<file path="src/rtl/keypad_pkg.sv">
// Shared key codes, debounce state type and seven-segment helpers for the keypad/display scanner.
package keypad_pkg;

    localparam logic [3:0] KEY_STAR = 4'd10;
    localparam logic [3:0] KEY_HASH = 4'd11;
    // Frame results carry a fifth bit so "no key" cannot alias a real code.
    localparam logic [4:0] KEY_NONE = 5'h10;

    typedef enum logic [1:0] {
        StIdle,
        StArming,
        StPressed
    } db_state_e;

    function automatic logic [6:0] seg7(input logic [3:0] digit);
        logic [6:0] seg;
        case (digit)
            4'd0:    seg = 7'b1111110;
            4'd1:    seg = 7'b0110000;
            4'd2:    seg = 7'b1101101;
            4'd3:    seg = 7'b1111001;
            4'd4:    seg = 7'b0110011;
            4'd5:    seg = 7'b1011011;
            4'd6:    seg = 7'b1011111;
            4'd7:    seg = 7'b1110000;
            4'd8:    seg = 7'b1111111;
            4'd9:    seg = 7'b1111011;
            default: seg = 7'b0000000;
        endcase
        return seg;
    endfunction

    // 4x3 phone layout gets its printed legends; any other geometry is row-major.
    function automatic logic [3:0] map_key(input int unsigned row, input int unsigned col,
                                           input int unsigned rows, input int unsigned cols);
        int unsigned raw;
        if (rows == 4 && cols == 3) begin
            if (row < 3)       raw = row * 3 + col + 1;
            else if (col == 0) raw = 10;
            else if (col == 1) raw = 0;
            else               raw = 11;
        end else begin
            raw = row * cols + col;
        end
        return raw[3:0];
    endfunction

endpackage

</file>
<file path="src/rtl/scan_tick_gen.sv">
// Free-running divider: tick_o is high for one cycle every CLK_DIV clocks.
module scan_tick_gen #(
    parameter int unsigned CLK_DIV = 100000
) (
    input  logic clk_i,
    input  logic rst_i,
    output logic tick_o
);

    localparam int unsigned CW = (CLK_DIV > 1) ? $clog2(CLK_DIV) : 1;
    localparam logic [CW-1:0] LAST = CW'(CLK_DIV - 1);

    logic [CW-1:0] cnt_q, cnt_d;

    always_comb begin
        cnt_d = (cnt_q == LAST) ? '0 : cnt_q + 1'b1;
    end

    always_ff @(posedge clk_i) begin
        if (rst_i) cnt_q <= '0;
        else       cnt_q <= cnt_d;
    end

    assign tick_o = (cnt_q == LAST);

endmodule

</file>
<file path="src/rtl/keypad_display_scanner.sv">
// Matrix keypad scanner with debounce, digit entry buffer and multiplexed seven-segment output.
module keypad_display_scanner
    import keypad_pkg::*;
#(
    parameter int unsigned CLK_DIV  = 100000,
    parameter int unsigned ROWS     = 4,
    parameter int unsigned COLS     = 3,
    parameter int unsigned DIGITS   = 8,
    parameter int unsigned DEBOUNCE = 4
) (
    input  logic              clk,
    input  logic              rst,
    input  logic [COLS-1:0]   in_key,
    output logic [ROWS-1:0]   out_singal,
    output logic [DIGITS-1:0] light_code,
    output logic [6:0]        decode,
    output logic              DP_out,
    output logic              key_valid,
    output logic [3:0]        key_code,
    output logic [3:0]        digit_count
);

    localparam int unsigned RW = (ROWS > 1) ? $clog2(ROWS) : 1;
    localparam int unsigned DW = (DIGITS > 1) ? $clog2(DIGITS) : 1;
    localparam int unsigned NW = $clog2(DEBOUNCE + 1);
    localparam logic [RW-1:0] LAST_ROW = RW'(ROWS - 1);
    localparam logic [DW-1:0] LAST_DIG = DW'(DIGITS - 1);
    localparam logic [NW-1:0] DB_MAX   = NW'(DEBOUNCE);
    localparam logic [3:0]    FULL     = 4'(DIGITS);

    logic tick;

    scan_tick_gen #(
        .CLK_DIV (CLK_DIV)
    ) u_tick (
        .clk_i  (clk),
        .rst_i  (rst),
        .tick_o (tick)
    );

    // Row scan and frame accumulation
    logic [RW-1:0]   row_q, row_d;
    logic [ROWS-1:0] row_drive_q;
    logic            frame_hit_q;
    logic [3:0]      frame_code_q;
    logic            hit;
    logic [3:0]      hit_code;
    logic            frame_done;
    logic [4:0]      frame_res;

    always_comb begin
        hit      = 1'b0;
        hit_code = '0;
        for (int unsigned c = 0; c < COLS; c++) begin
            if (!hit && !in_key[c]) begin
                hit      = 1'b1;
                hit_code = map_key(32'(row_q), c, ROWS, COLS);
            end
        end
        row_d      = (row_q == LAST_ROW) ? '0 : row_q + 1'b1;
        frame_done = tick && (row_q == LAST_ROW);
        if (frame_hit_q) frame_res = {1'b0, frame_code_q};
        else if (hit)    frame_res = {1'b0, hit_code};
        else             frame_res = KEY_NONE;
    end

    // Debounce next-state
    db_state_e   db_state_q, db_state_d;
    logic [3:0]  db_key_q, db_key_d;
    logic [NW-1:0] db_cnt_q, db_cnt_d, arm_cnt;
    logic        fire;

    always_comb begin
        db_state_d = db_state_q;
        db_key_d   = db_key_q;
        db_cnt_d   = db_cnt_q;
        arm_cnt    = '0;
        fire       = 1'b0;
        if (frame_done) begin
            unique case (db_state_q)
                StIdle, StArming: begin
                    if (frame_res == KEY_NONE) begin
                        db_state_d = StIdle;
                        db_cnt_d   = '0;
                    end else begin
                        arm_cnt  = (db_state_q == StArming && frame_res[3:0] == db_key_q)
                                   ? db_cnt_q + 1'b1 : NW'(1);
                        db_key_d = frame_res[3:0];
                        if (arm_cnt == DB_MAX) begin
                            db_state_d = StPressed;
                            db_cnt_d   = '0;
                            fire       = 1'b1;
                        end else begin
                            db_state_d = StArming;
                            db_cnt_d   = arm_cnt;
                        end
                    end
                end
                StPressed: begin
                    if (frame_res != KEY_NONE) begin
                        db_cnt_d = '0;
                    end else if (db_cnt_q + 1'b1 == DB_MAX) begin
                        db_state_d = StIdle;
                        db_cnt_d   = '0;
                    end else begin
                        db_cnt_d = db_cnt_q + 1'b1;
                    end
                end
                default: db_state_d = StIdle;
            endcase
        end
    end

    logic       key_valid_q;
    logic [3:0] key_code_q;

    // Reset lands in StPressed so a key held through reset must be released first.
    always_ff @(posedge clk) begin
        if (rst) begin
            row_q        <= '0;
            row_drive_q  <= ~ROWS'(1);
            frame_hit_q  <= 1'b0;
            frame_code_q <= '0;
            db_state_q   <= StPressed;
            db_key_q     <= '0;
            db_cnt_q     <= '0;
            key_valid_q  <= 1'b0;
            key_code_q   <= '0;
        end else begin
            db_state_q  <= db_state_d;
            db_key_q    <= db_key_d;
            db_cnt_q    <= db_cnt_d;
            key_valid_q <= fire;
            if (fire) key_code_q <= frame_res[3:0];
            if (tick) begin
                row_q       <= row_d;
                row_drive_q <= ~(ROWS'(1) << row_d);
                if (frame_done) begin
                    frame_hit_q <= 1'b0;
                end else if (!frame_hit_q && hit) begin
                    frame_hit_q  <= 1'b1;
                    frame_code_q <= hit_code;
                end
            end
        end
    end

    // Entry buffer: index 0 is the newest digit
    logic [3:0] digits_q [DIGITS];
    logic [3:0] count_q;
    logic       ovf_q;

    always_ff @(posedge clk) begin
        if (rst) begin
            for (int unsigned i = 0; i < DIGITS; i++) digits_q[i] <= '0;
            count_q <= '0;
            ovf_q   <= 1'b0;
        end else if (fire) begin
            if (frame_res[3:0] <= 4'd9) begin
                digits_q[0] <= frame_res[3:0];
                for (int unsigned i = 1; i < DIGITS; i++) digits_q[i] <= digits_q[i-1];
                if (count_q == FULL) ovf_q   <= 1'b1;
                else                 count_q <= count_q + 1'b1;
            end else if (frame_res[3:0] == KEY_HASH) begin
                for (int unsigned i = 0; i + 1 < DIGITS; i++) digits_q[i] <= digits_q[i+1];
                digits_q[DIGITS-1] <= '0;
                if (count_q != 4'd0) count_q <= count_q - 1'b1;
            end else if (frame_res[3:0] == KEY_STAR) begin
                for (int unsigned i = 0; i < DIGITS; i++) digits_q[i] <= '0;
                count_q <= '0;
                ovf_q   <= 1'b0;
            end
        end
    end

    // Display multiplexer
    logic [DW-1:0]     dig_q, dig_d;
    logic [DIGITS-1:0] light_q;
    logic [6:0]        seg_q;
    logic              dp_q;

    always_comb begin
        dig_d = (dig_q == LAST_DIG) ? '0 : dig_q + 1'b1;
    end

    always_ff @(posedge clk) begin
        if (rst) begin
            dig_q   <= '0;
            light_q <= DIGITS'(1);
            seg_q   <= '0;
            dp_q    <= 1'b0;
        end else if (tick) begin
            dig_q   <= dig_d;
            light_q <= DIGITS'(1) << dig_d;
            seg_q   <= (4'(dig_d) < count_q) ? seg7(digits_q[dig_d]) : 7'b0;
            dp_q    <= (dig_d == LAST_DIG) && ovf_q;
        end
    end

    assign out_singal  = row_drive_q;
    assign light_code  = light_q;
    assign decode      = seg_q;
    assign DP_out      = dp_q;
    assign key_valid   = key_valid_q;
    assign key_code    = key_code_q;
    assign digit_count = count_q;

endmodule
</file>
<file path="config.mk">
export PLATFORM = asap7
export DESIGN_NAME = keypad_display_scanner
export DESIGN_NICKNAME = d
export VERILOG_FILES = /design/src/rtl/keypad_pkg.sv /design/src/rtl/scan_tick_gen.sv /design/src/rtl/keypad_display_scanner.sv
export SDC_FILE = /design/constraint.sdc
export NUM_CORES = 1
export LEC_CHECK = 0
export BUFFER_PORTS_ARGS = -buffer_cell BUFx2_ASAP7_75t_R
export CORE_MARGIN = 0.5
export CORE_UTILIZATION = 55
export CORNER = BC
export DETAILED_ROUTE_END_ITERATION = 16
export PLACE_DENSITY = 0.88
export SYNTH_ARGS = -nofsm -noshare
export SYNTH_HDL_FRONTEND = slang
export SYNTH_SLANG_ARGS = --single-unit
</file>
<file path="constraint.sdc">
# times in ps, capacitances in fF
create_clock -name clk -period 340 [get_ports clk]
set_clock_uncertainty 10 [all_clocks]
set_input_delay 68 -clock clk [delete_from_list [all_inputs] [get_ports clk]]
set_output_delay 68 -clock clk [all_outputs]
set_load 5 [all_outputs]
</file>
==> flow_summary.ini, run 1 <==
[sta]
min_period_over_period_pct = 94.8
fin_crit_ps = 322
slew_violations = 0
hold_ws_ps = 25.6
setup_violations = 0
tightest_slew_ps = 101
relSlewSlack_pct = 68.5
hold_viol = 0
max_freq_ghz = 3.10
rsz0062_at_grt = false

[setup_path]
cp_num_buf_inv = 2
slowest_delay_ps = 59
worstPathRequired_ps = 368
critPathCaptureType = flop
worst_path_max_delay_cell = DFFHQNx2
cp_top_family = simple AND/OR/NAND/NOR gates
path_common_cell = AND2x2
arrival_ps = 350
critPathMaxFanout = 14
critPathLaunchType = flop
crit_chain = AND2x2 > OA31x2 > AOI221x1 > BUFx3 > NAND2x1 > NAND3x1 > OR3x1 > BUFx6f > AND2x2 > AO21x1 > OAI22x1
setup.worst_path.class = flop to flop

[clocking]
clkTransAtPathRegs_ps = 22
cts_inserted_buffers = 9
cts_hold_buf = 0
ctsResizeCount = 0
cts_root_buffer = BUFx4
h-tree-depth = 3
cts_tree = built
postCtsSetupBuffers = 0
clock-sinks = 98
clk_latency_ps = 50
cts.path.max_buffers = 2

[floorplan]
initial_core_util_pct = 55.9
ios = 34
fp.coreArea_um2 = 149
num_rows = 45
die_h_um = 13.3
die-area_um2 = 177
dieWidth_um = 13.3

[global_route]
grt_start_max_net_pins = 42
grt_pass1_vias = 5695
grt.total_usage_pct = 11.2
grt_overflow = 0
grt_pass1_wl_mm = 2.63

[power_and_ir_drop]
power_frac_comb_pct = 7.2
power_switching_w = 0.000183
p_clk_share_pct = 34.8
power.leakage_nw = 62.2
power_density_nw_per_um2 = 8360
finalPower_w = 0.000759
p_sw_share_pct = 24.1
irDropWorstVdd_mv = 2.61
internal-power_w = 0.000576
p_seq_share_pct = 58.0

[route]
vias = 6245
drt_first_pass_iters = 4
wl_m4_um = 162
m2Wirelength_um = 606
wl_per_cell_um = 1.95
ant_nets = 0
dr_wl_m3_um = 797
totalWireLength_mm = 1.60
drtIter0Drc = 164
route.detailed.drc = 0
avgViaCountPerCell = 7.62

[layout]
post-route-util_pct = 61.0
layout_common_cells = DFFHQNx1 (97), INVx1 (81), AO21x1 (64)
nets = 731
layout-drive-gt1-share_pct = 33.0
areaGrowthSynthToFinish_pct = 9.03
final_area_um2 = 90.8
final_common_cell = DFFHQNx1
antenna_cells = 0
instances_no_fill = 820

[placement]
dp_cells = 805
dpl-instance-area_um2 = 89.0
hpwl_mm = 1.18
gp_congestion = 0.559
port_buffers = 33

[logic_synthesis]
synth_area_per_cell_um2 = 0.123
yosys_warnings = 1
syn_area_um2 = 83.3
synth_area_leaders = DFFHQNx1 (34%), AO21x1 (6.7%), AND2x2 (5.6%)
synth_top_area_share_pct = 34.3
yosysTopAreaCell = DFFHQNx1
synth_cells = 678
synth_cell_type_count = 42
ys_ff_latch = 98
syn-num-nets = 683
ys_seq_area_share_pct = 34.3

[hold_path]
holdCritPathClass = flop to flop

[run_status]
status = complete, no violations

[run]
max_cap_violations = 0
[cells in the mapped netlist (all sizes together)]
cell    count
AND2       54
AND3       42
AND4       16
AND5        5
AO21       64
AO221       7
AO222       4
AO31        1
AO32        1
AOI21      14
AOI211      8
AOI221      1
BUF        41
DFFHQN     98
INV        83
MAJ         1
NAND2      34
NAND3       5
NOR2       35
NOR3        2
OA21       23
OA211      31
OA22        1
OA31        1
OA33        1
OAI21       9
OAI22      18
OR2        12
OR3        40
OR4        14
OR5         2
XNOR2       9
XOR2        1
[layout make-up]
cell class                      instances  area [um2]
Timing Repair Buffer                   78        6.63
Tap cell                               90        2.62
Sequential cell                        98        28.6
Multi-Input combinational cell        456        47.5
Clock buffer                           12        1.50
Inverter                               83        3.66
Clock inverter                          3       0.248
Fill cell                             703        58.1
[sequential cells by signal (all words and copies together), names as in the netlist, 2 cells and up]
register,flops
digits_q,32
u_tick.cnt_q,17
light_code,8
decode,7
db_key_q,4
digit_count,4
frame_code_q,4
key_code,4
out_singal,4
db_cnt_q,3
dig_q,3
db_state_q,2
row_q,2
[layer usage]
layer	part of all wire (%)	up-vias	track usage, %
M7	0	-	0
M6	0	0	0
M5	1.9	0	3.07
M4	10	26	1.97
M3	50	415	23.0
M2	38	3349	26.3
M1	-	2455	-
[kinds of logic (layout without fill, tap and decap cells)]
family / Yosys count / after routing / share of synthesized area, %
simple gates: 261 / 261 / 29.7
compound gates: 184 / 184 / 25.3
flops: 98 / 98 / 34.3
fa+ha+maj: 1 / 1 / 0.158
buf+inv: 124 / 176 / 8.67
xor+xnor: 10 / 10 / 1.93
[worst paths after layout]
path,startpoint,endpoint,slack [ps],cells past startpoint
max,row_q[1]$_SDFFE_PP0P_,digits_q[2][1]$_SDFFCE_PP0P_,18,11
max reg2reg,row_q[1]$_SDFFE_PP0P_,digits_q[2][1]$_SDFFCE_PP0P_,18,11
min,decode[0]$_SDFFE_PP0P_,decode[0]$_SDFFE_PP0P_,26,1
min reg2reg,decode[0]$_SDFFE_PP0P_,decode[0]$_SDFFE_PP0P_,26,1
[through the flow]
step                TNS [ps]  setup WS, ps
finish                     0          17.7
CTS                        0          12.9
global route               0          8.74
floorplan              -10.1         -2.54
global placement           0          2.49
detailed placement     -47.8         -4.57
[worst register-to-register path, delay by kind of cell, from the launching register on]
kind            cells  stage delay (ps)
simple gates        5              114
compound gates      4               72
flops               1               59
buf+inv             2               57
[power by group through the flow]
| stage | Combinational (W) | Clock (W) | Sequential, W |
|---|---|---|---|
| global route | 0.0000572 | 0.000275 | 0.000440 |
| finish | 0.0000549 | 0.000264 | 0.000440 |
| floorplan | 0.0000501 | 0 | 0.000457 |
| CTS | 0.0000545 | 0.000264 | 0.000440 |
| global placement | 0.0000533 | 0 | 0.000458 |
| detailed placement | 0.0000544 | 0 | 0.000458 |
Note: power is estimated with default switching activity, not from simulation.
==> inputs of run 2 (changes only) <==
--- a/config.mk
+++ b/config.mk
@@ -6,6 +6,7 @@
 export NUM_CORES = 1
 export LEC_CHECK = 0
 export BUFFER_PORTS_ARGS = -buffer_cell BUFx2_ASAP7_75t_R
+export CAP_MARGIN = 20
 export CORE_MARGIN = 0.5
 export CORE_UTILIZATION = 55
 export CORNER = BC
@@ -13,4 +14,6 @@
 export PLACE_DENSITY = 0.88
 export SYNTH_ARGS = -nofsm -noshare
 export SYNTH_HDL_FRONTEND = slang
+export SYNTH_HIERARCHICAL = 1
+export SYNTH_MINIMUM_KEEP_SIZE = 0
 export SYNTH_SLANG_ARGS = --single-unit
==> constraint.sdc (replaced) <==
# times in ps, capacitances in fF
create_clock -name clk -period 340 [get_ports clk]
set_clock_uncertainty 10 [all_clocks]
set_input_delay 68 -clock clk [delete_from_list [all_inputs] [get_ports clk]]
set_output_delay 68 -clock clk [all_outputs]
set_load 10 [all_outputs]
==> run 2 against run 1 <==
Against the previous run:
- combinational power fell by 3%
- global-route usage up 0.29 points
- sequential cell count unchanged
- clock-buffer cell count did not move
- routed wire length is 6.3% higher
- clock power rose by 20%
- critical path depth grew 1
- cell count rose by 0.37%
- setup slack lost 16 ps
==> flow_summary.ini, run 2 <==
[sta]
fin_crit_ps = 338
hold_viol = 0
setup_violations = 0
setup_ws_ps = 2.01
finalSetupTns_ps = 0
max_freq_ghz = 2.96
slew_violations = 0
min_period_over_period_pct = 99.4
rsz0062_at_grt = true
tightest_slew_ps = 83.7
relSlewSlack_pct = 73.8

[clocking]
cts_tree = built
cts_root_buffer = BUFx4
postCtsSetupBuffers = 0
cts_inserted_buffers = 9
cts_hold_buf = 0
h-tree-depth = 3
clk_latency_ps = 51
clock-sinks = 98
clkTransAtPathRegs_ps = 23
cts.path.max_buffers = 2

[global_route]
grt_pass1_vias = 5833
m3_usage_pct = 24.7
grt_overflow = 0
busiest_layer = M2
m4_usage_pct = 3.58
grt_start_max_net_pins = 29
grt_pass1_wl_mm = 2.69
grt.total_usage_pct = 11.5
use_m2_pct = 25.0

[run_status]
status = complete, no violations

[setup_path]
worst_path_max_delay_cell = DFFHQNx1
path_common_cell = OR5x1
arrival_ps = 371
critPathLaunchType = flop
crit_chain = OR5x1 > OR5x1 > NOR2x1 > INVx3 > OR5x1 > OR3x1 > AO21x1 > AOI21x1 > AND3x4 > BUFx6f > AO221x1 > AND3x2
worstPathRequired_ps = 373
critPathCaptureType = flop
slowest_delay_ps = 42
critPathMaxFanout = 7
setup.worst_path.class = flop to flop

[logic_synthesis]
synth_cells = 683
yosys_warnings = 33
synth_top_area_share_pct = 33.4
syn-num-nets = 688
synth_area_per_cell_um2 = 0.125
synth_area_leaders = DFFHQNx1 (33%), NAND2x1 (6.8%), INVx1 (4.6%)
syn_area_um2 = 85.5
yosysMostFrequentCell = DFFHQNx1
async_flop_share_pct = 0
synth_cell_type_count = 46
synth_commonest_cells = DFFHQNx1 (98), INVx1 (89), NAND2x1 (66)
ys_ff_latch = 98
yosysTopAreaCell = DFFHQNx1
ys_seq_area_share_pct = 33.4
synth-main-ff-cell = DFFHQNx1

[layout]
layout-drive-gt1-share_pct = 34.3
areaGrowthSynthToFinish_pct = 9.07
final_common_cell = DFFHQNx1
top_register = digits_q
antenna_cells = 0
nets = 731
largest_register_ffs = 32
layout_common_cells = DFFHQNx1 (98), INVx1 (88), NAND2x1 (65)
post-route-util_pct = 60.5

[run]
max_cap_violations = 0

[floorplan]
num_rows = 46
dieWidth_um = 13.5
die_h_um = 13.5
initial_core_util_pct = 55.4
fp.coreArea_um2 = 154
die-area_um2 = 181
ios = 34

[route]
wl_m4_um = 207
drtIter0Drc = 235
m2Wirelength_um = 570
dr_wl_m3_um = 893
drt_first_pass_iters = 4
vias = 6429
avgViaCountPerCell = 7.81
ant_nets = 0
route.detailed.drc = 0
wl_per_cell_um = 2.06
totalWireLength_mm = 1.70

[placement]
port_buffers = 33
dp_slack_ps = -1.74
hpwl_mm = 1.25
gp_congestion = 0.553

[power_and_ir_drop]
power.leakage_nw = 64.1
irDropWorstVdd_mv = 3.00
power_density_nw_per_um2 = 8700

[hold_path]
holdCritPathClass = flop to flop
==> run 2: changes by cell type in the layout (fill, tap and decap cells not counted), sizes merged, moves of 9 or more <==
cell / previous run / this run
AND2: 54 / 39
AND3: 42 / 29
AND4: 16 / 5
AO21: 64 / 26
AO32: 1 / 24
NAND2: 34 / 66
NOR2: 35 / 25
OA211: 31 / 22
OAI22: 18 / 8
OR2: 12 / 31
==> run 2: metrics by stage <==
step           cells  hold slack, ps  instance area, um2  power [W]
5_1_grt          823            33.1                93.3   0.000824
6_report         823            31.5                93.3   0.000811
3_5_place_dp     804            30.5                90.1   0.000510
3_3_place_gp     804            30.3                90.1   0.000508
4_1_cts          820            31.3                92.7   0.000811
2_1_floorplan    683            29.2                85.9   0.000505
==> run 2: path summary, 6_finish.rpt <==
check                             start                     endpoint  slack [ps]  cells after the start
min            db_cnt_q[2]$_SDFFE_PP0P_     db_cnt_q[2]$_SDFFE_PP0P_          32                      2
max reg2reg  u_tick/cnt_q[4]$_SDFF_PP0_  digits_q[5][1]$_SDFFE_PP0P_           2                     12
min reg2reg    db_cnt_q[2]$_SDFFE_PP0P_     db_cnt_q[2]$_SDFFE_PP0P_          32                      2
max          u_tick/cnt_q[4]$_SDFF_PP0_  digits_q[5][1]$_SDFFE_PP0P_           2                     12
==> run 2: area by class of cell <==
| class | instances | area [um2] |
|---|---|---|
| Clock buffer | 12 | 1.82 |
| Clock inverter | 4 | 0.846 |
| Fill cell | 719 | 61.0 |
| Inverter | 91 | 4.04 |
| Multi-Input combinational cell | 452 | 49.1 |
| Sequential cell | 98 | 28.6 |
| Tap cell | 92 | 2.68 |
| Timing Repair Buffer | 74 | 6.21 |
==> run 2: cells by family (layout without fill, tap and decap cells) <==
group / after synthesis / count (layout) / share of synthesized area [%]
compound gates: 177 / 178 / 26.2
xor+xnor: 14 / 14 / 2.63
fa+ha+maj: 1 / 1 / 0.153
buf+inv: 134 / 181 / 9.63
flops: 98 / 98 / 33.4
simple gates: 259 / 259 / 27.9
==> run 2: worst max-delay path: cells and delay by family (launching register included) <==
| kind | cells | cell delay, ps |
|---|---|---|
| and+or+nand+nor | 7 | 190 |
| DFF | 1 | 42 |
| AOI/OAI and AO/OA | 3 | 61 |
| buffers and inverters | 2 | 23 |
==> run 2: power by group <==
group | internal [W] | switching (W)
logic | 0.0000226 | 0.0000304
clock network | 0.000153 | 0.000165
registers | 0.000435 | 0.00000500
total | 0.000610 | 0.000201
==> run 2: layer usage <==
metal | part of all wire [%] | vias up
M4 | 12 | 40
M2 | 34 | 3449
M1 | - | 2477
M7 | 0 | -
M6 | 0 | 0
M3 | 53 | 463
M5 | 1.4 | 0
==> run 2: repair_timing <==
action,CTS,global route
resized for setup,0,6
pin swaps,0,4
gates cloned,0,3
hold endpoints to repair,0,0
setup endpoints to repair,3,19
